File: config.mk
export PLATFORM = ihp-sg13g2
export DESIGN_NAME = xsw_rr_arb_mux_flat
export DESIGN_NICKNAME = d
export VERILOG_FILES = /design/src/rtl/xsw_rr_arb_mux_if.sv /design/src/rtl/xsw_rr_arb_mux.sv /design/src/flat_wrapper.sv
export SDC_FILE = /design/constraint.sdc
export NUM_CORES = 1
export LEC_CHECK = 0
export BUFFER_PORTS_ARGS = -buffer_cell sg13g2_buf_2
export CAP_MARGIN = 20
export CORE_MARGIN = 17
export CORE_UTILIZATION = 44
export CTS_BUF_LIST = sg13g2_buf_16
export DETAILED_ROUTE_END_ITERATION = 7
export GPL_ROUTABILITY_DRIVEN = 1
export GPL_TIMING_DRIVEN = 0
export PLACE_DENSITY = 0.92
export SETUP_SLACK_MARGIN = 0.3
export SYNTH_ARGS = -nofsm -noshare
export SYNTH_HDL_FRONTEND = slang
export SYNTH_SLANG_ARGS = --single-unit
File: constraint.sdc
create_clock -name clk -period 2.1 [get_ports clk]
set_input_delay 0.315 -clock clk [delete_from_list [all_inputs] [get_ports clk]]
set_output_delay 0.315 -clock clk [all_outputs]
set_load 0.01 [all_outputs]
File: src/rtl/xsw_rr_arb_mux_if.sv
// Valid/ready bundle between N_PORTS upstream streams, the arbitrating mux and the output slice.
// master = environment side (drives requests and output ready), slave = the arbiter.
interface xsw_rr_arb_mux_if #(
    parameter int N_PORTS = 4,
    parameter int D_WIDTH = 16
);
    localparam int PTR_W = $clog2(N_PORTS);

    logic [N_PORTS-1:0]         vldi;
    logic [N_PORTS-1:0]         rdyi;
    logic [N_PORTS*D_WIDTH-1:0] datai;
    logic [N_PORTS-1:0]         lasti;
    logic                       vldo;
    logic                       rdyo;
    logic [D_WIDTH-1:0]         datao;
    logic                       lasto;
    logic [PTR_W-1:0]           grant_idx;

    modport master (
        output vldi, datai, lasti, rdyo,
        input  rdyi, vldo, datao, lasto, grant_idx
    );

    modport slave (
        input  vldi, datai, lasti, rdyo,
        output rdyi, vldo, datao, lasto, grant_idx
    );
endinterface

File: src/rtl/xsw_rr_arb_mux.sv
// N:1 round-robin arbitrating mux with zero-latency datapath and stall-hold of the grant.
// Optional packet lock (no interleaving of packets) is enabled by defining XSW_ARB_PKT_LOCK_EN.
module xsw_rr_arb_mux #(
    parameter int N_PORTS = 4,
    parameter int D_WIDTH = 16
) (
    input  logic            clk,
    input  logic            rstn,
    xsw_rr_arb_mux_if.slave bus
);
    localparam int PTR_W = $clog2(N_PORTS);

    typedef enum logic [1:0] {
        ST_FREE,
        ST_HELD,
        ST_LOCKED
    } state_t;

    state_t             state;
    state_t             state_nxt;
    logic [PTR_W-1:0]   ptr;
    logic [PTR_W-1:0]   ptr_nxt;
    logic [PTR_W-1:0]   owner;
    logic [PTR_W-1:0]   owner_nxt;
    logic [PTR_W-1:0]   rr_win;
    logic [PTR_W-1:0]   grant;
    logic               sel_vld;
    logic               sel_last;
    logic [D_WIDTH-1:0] sel_data;
    logic               xfer;
    logic               stall;

    // Modular add that also works when N_PORTS is not a power of two.
    function automatic logic [PTR_W-1:0] wrap_inc(input logic [PTR_W-1:0] base, input int off);
        int s;
        s = int'(base) + off;
        if (s >= N_PORTS) begin
            s = s - N_PORTS;
        end
        return PTR_W'(s);
    endfunction

    // Scanning from the farthest candidate back to ptr leaves the nearest requester as winner.
    always_comb begin
        rr_win = ptr;
        for (int k = N_PORTS - 1; k >= 0; k--) begin
            if (bus.vldi[wrap_inc(ptr, k)]) begin
                rr_win = wrap_inc(ptr, k);
            end
        end
    end

    assign grant = (state == ST_FREE) ? rr_win : owner;

    always_comb begin
        sel_vld  = 1'b0;
        sel_last = 1'b0;
        sel_data = '0;
        for (int i = 0; i < N_PORTS; i++) begin
            if (grant == PTR_W'(i)) begin
                sel_vld  = bus.vldi[i];
                sel_last = bus.lasti[i];
                sel_data = bus.datai[i*D_WIDTH +: D_WIDTH];
            end
        end
    end

    // Reset gates valid/ready so no handshake can complete while rstn is low.
    always_comb begin
        bus.rdyi = '0;
        for (int i = 0; i < N_PORTS; i++) begin
            bus.rdyi[i] = rstn && bus.rdyo && (grant == PTR_W'(i));
        end
    end

    assign bus.vldo      = rstn & sel_vld;
    assign bus.datao     = sel_data;
    assign bus.lasto     = sel_last;
    assign bus.grant_idx = grant;

    assign xfer  = bus.vldo & bus.rdyo;
    assign stall = bus.vldo & ~bus.rdyo;

    always_comb begin
        state_nxt = state;
        owner_nxt = owner;
        ptr_nxt   = ptr;
        if (xfer) begin
`ifdef XSW_ARB_PKT_LOCK_EN
            if (!sel_last) begin
                state_nxt = ST_LOCKED;
                owner_nxt = grant;
            end else begin
                state_nxt = ST_FREE;
                ptr_nxt   = wrap_inc(grant, 1);
            end
`else
            state_nxt = ST_FREE;
            ptr_nxt   = wrap_inc(grant, 1);
`endif
        end else if (stall) begin
            state_nxt = ST_HELD;
            owner_nxt = grant;
        end
    end

    always_ff @(posedge clk or negedge rstn) begin
        if (!rstn) begin
            state <= ST_FREE;
            ptr   <= '0;
            owner <= '0;
        end else begin
            state <= state_nxt;
            ptr   <= ptr_nxt;
            owner <= owner_nxt;
        end
    end

`ifndef SYNTHESIS
    stall_stable_a: assert property (@(posedge clk) disable iff (!rstn)
        (bus.vldo && !bus.rdyo) |=> (bus.datao == $past(bus.datao) && bus.grant_idx == $past(bus.grant_idx)));

    rdyi_onehot_a: assert property (@(posedge clk) $onehot0(bus.rdyi));
`endif
endmodule
File: src/flat_wrapper.sv
// flat-port wrapper written by rule: the top's interface ports become plain ports
module xsw_rr_arb_mux_flat 
#(
    parameter int N_PORTS = 4,
    parameter int D_WIDTH = 16
)
  (clk, rstn, bus_vldi, bus_datai, bus_lasti, bus_rdyo, bus_rdyi, bus_vldo, bus_datao, bus_lasto, bus_grant_idx);
  xsw_rr_arb_mux_if #(.N_PORTS(N_PORTS), .D_WIDTH(D_WIDTH)) bus_i ();
  input  logic clk;
  input  logic rstn;
  input wire logic [$bits(bus_i.vldi)-1:0] bus_vldi;
  input wire logic [$bits(bus_i.datai)-1:0] bus_datai;
  input wire logic [$bits(bus_i.lasti)-1:0] bus_lasti;
  input wire logic [$bits(bus_i.rdyo)-1:0] bus_rdyo;
  output wire logic [$bits(bus_i.rdyi)-1:0] bus_rdyi;
  output wire logic [$bits(bus_i.vldo)-1:0] bus_vldo;
  output wire logic [$bits(bus_i.datao)-1:0] bus_datao;
  output wire logic [$bits(bus_i.lasto)-1:0] bus_lasto;
  output wire logic [$bits(bus_i.grant_idx)-1:0] bus_grant_idx;
  assign bus_i.vldi = bus_vldi;
  assign bus_i.datai = bus_datai;
  assign bus_i.lasti = bus_lasti;
  assign bus_i.rdyo = bus_rdyo;
  assign bus_rdyi = bus_i.rdyi;
  assign bus_vldo = bus_i.vldo;
  assign bus_datao = bus_i.datao;
  assign bus_lasto = bus_i.lasto;
  assign bus_grant_idx = bus_i.grant_idx;
  xsw_rr_arb_mux #(.N_PORTS(N_PORTS), .D_WIDTH(D_WIDTH)) u_core (.clk(clk), .rstn(rstn), .bus(bus_i));
endmodule
# Word-level counts from Yosys, hierarchy flattened

Index checks and enable logic that the tools add are counted.

Input bits: 75
Word-level logic and storage cells: 70
Output and inout bits: 24
Flip-flop bits (word level): 6

Add/subtract/negate cells: 9
Muxes and demuxes: 32
Equal/unequal tests: 3
Order comparisons: 9
Reduce and logical (&&, ||, !) cells: 9
Bitwise gates (word level): 5

Operators by type and width:

| operator            | count |
|---|---|
| $mux 16             | 4 |
| $mux 2              | 12 |
| $ge 3x3->1 const B  | 4 |
| $lt 2x3->1 const B  | 4 |
| $mux 1              | 12 |
| $sub 2x1->2 const B | 5 |
| $bmux 1 s2          | 4 |
| $add 2x1->3 const B | 2 |
| $add 2x2->3 const B | 2 |
| $logic_and 1x1->1   | 5 |
| $eq 2x2->1 const B  | 2 |
| $logic_not 2->1     | 2 |
| $and 1x1->1         | 3 |
| $ge 2x3->1 const B  | 1 |
| $eq 2x1->1 const B  | 1 |
| $not 1->1           | 2 |
| $reduce_and 2->1    | 1 |
| $reduce_bool 2->1   | 1 |

# Longest topological paths before layout

Gate-level depths: netlist (run 1).

Word-level depth: 19
Gate-level depth with buffers: 8
Depth with buffers taken out: 6

# Worst setup path before layout (run 1)

Ideal clock, no wire load.

Kind: input-to-output
Start: in bus_vldi[3]
End: out bus_datao[15]
Cell stages on the path: 7
Setup slack: 0.655 ns
Data arrival time: 1.130 ns
Path through: nor2b_1 > a221oi_1 > a221oi_1 > a21oi_2 > buf_8 > inv_4 > mux4_1

Cells in the longest elaborated chain, start to end: 12

RTL lines:

| item                         | RTL line             | source |
|---|---|---|
| start: declaration           | flat_wrapper.sv:11   | `input wire logic [$bits(bus_i.vldi)-1:0] bus_vldi;` |
| $bmux 1 s2                   | xsw_rr_arb_mux.sv:47 | `if (bus.vldi[wrap_inc(ptr, k)]) begin` |
| $mux 1 (not written as such) | xsw_rr_arb_mux.sv:47 |  |
| $mux 2 (3 in series)         | xsw_rr_arb_mux.sv:47 |  |
| $mux 2 *                     | xsw_rr_arb_mux.sv:47 |  |
| $mux 2 *                     | xsw_rr_arb_mux.sv:53 | `assign grant = (state == ST_FREE) ? rr_win : owner;` |
| via bus_grant_idx[0]         | flat_wrapper.sv:19   | `output wire logic [$bits(bus_i.grant_idx)-1:0] bus_grant_idx;` |
| $logic_not 2->1              | xsw_rr_arb_mux.sv:60 | `if (grant == PTR_W'(i)) begin` |
| $mux 16 (3 in series)        | xsw_rr_arb_mux.sv:60 |  |
| $mux 16 *                    | xsw_rr_arb_mux.sv:60 |  |
| end: declaration             | flat_wrapper.sv:17   | `output wire logic [$bits(bus_i.datao)-1:0] bus_datao;` |

The timed path passes the listed nets; every way through them passes the cells marked *. The select of a mux whose other input is x is not followed.

# Worst setup path in the final report (run 1)

Start: reg u_core.ptr[1]
End: out bus_datao[3]

Cells in the longest elaborated chain, start to end: 15

RTL lines:

| item                                             | RTL line                                   | source |
|---|---|---|
| start: declaration                               | xsw_rr_arb_mux.sv:21                       | `logic [PTR_W-1:0] ptr;` |
| start signal: assignment                         | xsw_rr_arb_mux.sv:114                      | `ptr <= ptr_nxt;` |
| $add 2x2->3                                      | xsw_rr_arb_mux.sv:36                       | `s = int'(base) + off;` |
| $ge 3x3->1 / $sub 2x1->2 (equally long branches) | xsw_rr_arb_mux.sv:37, xsw_rr_arb_mux.sv:38 |  |
| $mux 2                                           | xsw_rr_arb_mux.sv:37                       | `if (s >= N_PORTS) begin` |
| $bmux 1 s2                                       | xsw_rr_arb_mux.sv:47                       |  |
| $mux 1 (not written as such)                     | xsw_rr_arb_mux.sv:47                       |  |
| $mux 2 (3 in series)                             | xsw_rr_arb_mux.sv:47                       |  |
| $mux 2 *                                         | xsw_rr_arb_mux.sv:47                       |  |
| $mux 2 *                                         | xsw_rr_arb_mux.sv:53                       |  |
| $logic_not 2->1                                  | xsw_rr_arb_mux.sv:60                       |  |
| $mux 16 (3 in series)                            | xsw_rr_arb_mux.sv:60                       |  |
| $mux 16 *                                        | xsw_rr_arb_mux.sv:60                       |  |

Every way passes the cells marked *; elsewhere a longest branch is shown, timed or not. The select of a mux whose other input is x is not followed.

==> flow_summary_export.csv, run 1 <==
group,metric,value,unit
timing,period_minus_slack,1.85,ns
timing,rsz0062_at_grt,"true",
setup_path,endpoint_kind,"output pin",
final_layout,area.growth.synth_to_final,87.8,%
final_layout,drive_above_1_share,0.589,
setup_path,path_class,"register to output pin",
timing,drv_fanout,0,
hold_path,hp-class,"register to register",
placement,place_congestion,0.697,
global_route,grt_pass1_wl,12.4,mm
setup_path,critPathMaxFanout,8,
placement,port_buffers,98,
placement,placed_cell_area,0.00264,mm²
floorplanning,rows,15,
clock_tree,cts-htree-levels,1,
power,ir_worst_vdd,11.5,mV
power,power,2.49,mW
setup_path,arrival,1.53,ns
setup_path,startpoint_type,"register",
power,power_density,781,mW/mm²
timing,setup_viol,0,
timing,min_period_over_period,0.881,
routing,drt_iter0_markers,208,
clock_tree,clkLatencyLatePin,0.12,ns
final_layout,fin_nets,295,
floorplanning,die_x,96.1,µm
floorplanning,core,0.00348,mm²
clock_tree,clk_pin_slew,0.02,ns
global_route,metal4_usage,0.0435,
clock_tree,cts_root_buffer,"buf_16",
global_route,metal3_usage,0.203,
global_route,grt_pass1_vias,1493,
routing,routedWlPerCell,44.3,µm
final_layout,multi_input_area,0.00126,mm²
global_route,gr-usage-metal2,0.301,
floorplanning,n_tap_cell,0,
synthesis,synth_cell_types,29,
clock_tree,cts.sinks,5,
floorplanning,initial_core_util,0.486,
synthesis,avgSynthCellArea,18.0,µm²
timing,relSlewSlack,0.842,
final_layout,fillers,87,
synthesis,ys_seq_area_frac,0.145,
final_layout,layout_commonest_cell,"buf_2",
routing,wirelength,9.69,mm
global_route,globalRouteOverflowTotal,0,
routing,drc,0,
synthesis,yosysWarnings,1,
clock_tree,cts_tree,"built",
run,cap_viol_max_count,0,
routing,routed_via_density,7.13,
global_route,grt_busiest_layer,"Metal2",
power,leakage,62.6,nW
clock_tree,cts_hold_buf,0,
global_route,track_usage,0.132,
placement,hpwl,5.88,mm
routing,first_pass_iters,4,
synthesis,synth_area,0.00169,mm²
routing,postRouteAntennaNets,0,
floorplanning,dieArea,0.00923,mm²
final_layout,final_cell_mix,"buf_2 (97), mux4_1 (17), buf_1 (13)",
floorplanning,pin_count,99,
routing,vias,1562,
synthesis,synth-main-ff-cell,"dfrbpq_1",
global_route,antenna_found_initial,0,
final_layout,diodes,0,
timing,drv_slew,0,
final_layout,fin_area,0.00318,mm²
setup_path,required,1.78,ns
clock_tree,cts_buffer_depth,2,
synthesis,syn_nets,169,
timing,hold_violations,0,
global_route,grt_max_degree,9,
floorplanning,die_h,96.1,µm
final_layout,regArea,249,µm²
clock_tree,cts_buffers,3,
run_status,status,"finished, final reports clean",
timing,timing.fmax,541,MHz
timing,fin_skew,0.000159,ns
synthesis,yosys_register_bits,5,
synthesis,netlist_instances,94,
timing,max_slew.worst_pin.slew,0.395,ns
## metrics by stage
step	setup slack (ns)	hold slack (ns)	cells	setup TNS, ns	utilization
global route	0.155	0.355	219	0	0.914
CTS	0.288	0.336	209	0	0.863
global placement	0.394	0.322	192	0	0.742
floorplan	0.655	0.313	94	0	-
finish	0.250	0.346	219	0	0.914
detailed placement	-0.155	0.328	200	-1.25	0.758
## critical path, stage by stage, from the launching register on
cell	delay (ns)
dfrbpq_1	0.17
buf_8	0.08
buf_16	0.07
a221oi_1	0.18
a221oi_1	0.15
a21oi_2	0.15
buf_8	0.12
buf_16	0.08
inv_8	0.03
buf_16	0.07
mux4_1	0.21
buf_2	0.10
## sequential cells by signal, summed over array words and instances (netlist names)
name / count
u_core.owner: 2
u_core.state: 1
u_core.ptr: 2
## report_power, final
group | switching [mW] | internal [mW]
registers | 0.0309 | 0.192
logic | 0.788 | 1.22
clock network | 0.0443 | 0.209
## area by class of cell
| class | instances | share of cell area |
|---|---|---|
| clock inverter | 1 | 0.00171 |
| clock buffer | 3 | 0.0428 |
| buffer | 6 | 0.0468 |
| timing repair buffer | 121 | 0.411 |
| sequential | 5 | 0.0781 |
| inverter | 10 | 0.0228 |
| multi-input combinational | 73 | 0.397 |
## cells in the mapped netlist (2+ instances only)
cell / number / area (µm²)
mux4_1: 17 / 648
inv_1: 7 / 38.1
o21ai_1: 7 / 63.5
nor2b_1: 6 / 54.4
a221oi_1: 5 / 72.6
dfrbpq_1: 5 / 245
mux2_1: 5 / 90.7
nand2_1: 5 / 36.3
nor2_1: 5 / 36.3
and2_1: 4 / 36.3
a21o_1: 3 / 38.1
a21oi_1: 3 / 27.2
buf_4: 2 / 29.0
buf_8: 2 / 47.2
inv_2: 2 / 14.5
nor3_1: 2 / 18.1
nor4_1: 2 / 21.8
## final timing paths
kind,start,end,slack [ns],depth (start not counted)
min reg2reg,u_core.owner[0],u_core.owner[0],0.35,1
max in group asynchronous,rstn,u_core.ptr[0],1.47,2
min in group asynchronous,rstn,u_core.state[0],0.39,1
max,u_core.ptr[1],bus_datao[3],0.25,11
min,u_core.owner[0],u_core.owner[0],0.35,1
max reg2reg,u_core.ptr[1],u_core.state[0],0.52,11
## cell families (layout without fill, tap and decap cells)
group	count (synthesis)	count (layout)	share of synthesized area
AND/OR/NAND/NOR	30	30	0.160
flip-flops	5	5	0.145
buffers and inverters	16	141	0.115
AO/OA/AOI/OAI	20	20	0.134
multiplexers	23	23	0.448
## layer usage
layer	wire [µm]	vias up
Metal5	0	-
Metal4	1570	0
Metal3	4500	190
Metal2	3620	733
Metal1	-	639
## repair_timing
action,CTS,global route
setup buffers,5,10
setup endpoints to repair,23,15
pin swaps,2,3
gates resized for setup,25,10
gates cloned,0,0
Note: power is estimated with default switching activity, not from simulation.
==> run 2: changes to the inputs <==
--- a/config.mk
+++ b/config.mk
@@ -14,6 +14,7 @@
 export GPL_ROUTABILITY_DRIVEN = 1
 export GPL_TIMING_DRIVEN = 0
 export PLACE_DENSITY = 0.92
+export RECOVER_POWER = 50
 export SETUP_SLACK_MARGIN = 0.3
 export SYNTH_ARGS = -nofsm -noshare
 export SYNTH_HDL_FRONTEND = slang
==> run 2 against run 1 <==
Register-to-register slack lost 0.11 ns; hold slack improved by 0.0012 ns; clock skew about the same; clock-buffer cell count unchanged; worst setup slack got worse by 0.056 ns; first-iteration DRC count is 21% lower; die area unchanged; wire length is 0.26% higher; critical path type unchanged; largest power group unchanged; largest cell class unchanged; design area decreased by 0.63%; clock power about the same; combinational power barely moved.
==> flow_summary_export.csv, run 2 (synthesis results as in run 1) <==
group,metric,value,unit
run_status,status,"finished, final reports clean",
final_layout,diodes,0,
setup_path,path_class,"register to output pin",
timing,hold_violations,0,
routing,first_pass_iters,4,
floorplanning,initial_core_util,0.486,
timing,drv_slew,0,
timing,timing.fmax,525,MHz
setup_path,reg2reg_from,"u_core.state[0]",
final_layout,final_cell_mix,"buf_2 (91), buf_1 (20), mux4_1 (17)",
placement,pre_cts_slack,-0.155,ns
setup_path,arrival,1.59,ns
hold_path,hp-class,"register to register",
clock_tree,cts_tree,"built",
clock_tree,cts_buffer_depth,2,
clock_tree,cts_hold_buf,0,
hold_path,hold_end,"u_core.owner[0]",
final_layout,fin_util,0.908,
clock_tree,cts.sinks,5,
setup_path,critPathMaxFanout,8,
setup_path,reg2reg_depth,8,
global_route,globalRouteOverflowTotal,0,
floorplanning,pin_count,99,
timing,rsz0062_at_grt,"true",
final_layout,regArea,247,µm²
timing,relSlewSlack,0.841,
routing,drc,0,
setup_path,timing.rr.end,"u_core.owner[1]",
timing,max_slew.worst_pin.slew,0.398,ns
floorplanning,die_x,96.1,µm
setup_path,endpoint_kind,"output pin",
setup_path,startpoint,"u_core.state[0]",
final_layout,layout_commonest_cell,"buf_2",
placement,hpwl,5.88,mm
floorplanning,dieArea,0.00923,mm²
clock_tree,cts_buffers,3,
final_layout,fin_nets,295,
clock_tree,clk_pin_slew,0.02,ns
global_route,antenna_found_initial,0,
placement,place_congestion,0.697,
hold_path,hp-start,"u_core.owner[0]",
global_route,grt_pass1_vias,1493,
timing,setup_slack,0.195,ns
routing,vias,1597,
timing,setup_viol,0,
power,ir_worst_vdd,11.5,mV
floorplanning,rows,15,
placement,dpl.cell_count,200,
final_layout,multi_input_area,0.00126,mm²
floorplanning,core,0.00348,mm²
timing,period_minus_slack,1.91,ns
routing,wirelength,9.72,mm
clock_tree,cts_root_buffer,"buf_16",
routing,postRouteAntennaNets,0,
floorplanning,n_tap_cell,0,
global_route,track_usage,0.132,
power,leakage,62.3,nW
final_layout,stdcell_count,219,
setup_path,required,1.78,ns
routing,drt_iter0_markers,164,
power,power_density,782,mW/mm²
clock_tree,cts-htree-levels,1,
final_layout,fillers,95,
final_layout,area.growth.synth_to_final,86.6,%
timing,whs,0.347,ns
final_layout,reg_top3,"u_core.owner x2, u_core.ptr x2, u_core.state x1",
timing,fin_skew,0.000170,ns
final_layout,drive_above_1_share,0.553,
setup_path,startpoint_type,"register",
setup_path,ff2ff_setup_slack,0.41,ns
hold_path,hold_depth,1,
clock_tree,clkLatencyLatePin,0.12,ns
run,cap_viol_max_count,0,
global_route,grt_pass1_wl,12.4,mm
placement,port_buffers,98,
routing,routedWlPerCell,44.4,µm
global_route,grt_max_degree,9,
timing,drv_fanout,0,
routing,routed_via_density,7.29,
timing,min_period_over_period,0.907,
floorplanning,die_h,96.1,µm
run 2: changes by cell type in the layout (fill, tap and decap cells not counted):
| cell | previous run | this run |
|---|---|---|
| dfrbpq_1 | 3 | 4 |
| buf_2 | 97 | 91 |
| buf_4 | 3 | 2 |
| dfrbpq_2 | 2 | 1 |
| buf_1 | 13 | 20 |
run 2: timing repair:
item                       CTS  global route
setup endpoints to repair   23            15
setup buffers                5            10
gates resized for setup     25            10
pin swaps                    2             3
run 2: how the worst max path moves through the flow:
stage	end	slack, ns	cells after the start
3_5_place_dp	bus_datao[1]	-0.15	11
3_3_place_gp	bus_datao[9]	0.39	9
5_1_grt	bus_datao[3]	0.14	11
4_1_cts	bus_datao[13]	0.29	11
2_1_floorplan	bus_datao[15]	0.65	7
6_report	bus_datao[0]	0.19	11
run 2: per-layer routing:
layer	vias to the layer above	GRT usage	wire, µm
Metal5	-	0	0
Metal4	2	0.0435	1490
Metal3	200	0.203	4550
Metal2	756	0.301	3680
Metal1	639	-	-
run 2: where the power goes:
part	total, mW	internal [mW]	switching (mW)
logic	2.00	1.21	0.793
clock network	0.253	0.209	0.0442
registers	0.220	0.190	0.0300
run 2: critical path: stages, from the launching register on:
cell and delay (ns):
dfrbpq_1 0.21, buf_16 0.09, buf_1 0.15, mux2_1 0.20
a21o_1 0.13, nor2b_2 0.11, buf_8 0.09, buf_8 0.09
buf_8 0.08, buf_8 0.08, mux4_1 0.13, buf_2 0.10
run 2: through the flow:
stage	power [mW]	cell area, µm²	TNS, ns
2_1_floorplan	1.21	1690	0
3_3_place_gp	1.57	2580	0
3_5_place_dp	1.66	2640	-1.25
4_1_cts	2.19	3000	0
5_1_grt	2.55	3160	0
6_report	2.47	3160	0
run 2: final cells by class:
| cell class | count | share of cell area |
|---|---|---|
| plain buffers | 6 | 0.0470 |
| repair buffers | 121 | 0.408 |
| clock inverters | 1 | 0.00172 |
| inverters | 10 | 0.0229 |
| multi-input cells | 73 | 0.399 |
| flip-flops and latches | 5 | 0.0780 |
| clock buffers | 3 | 0.0430 |
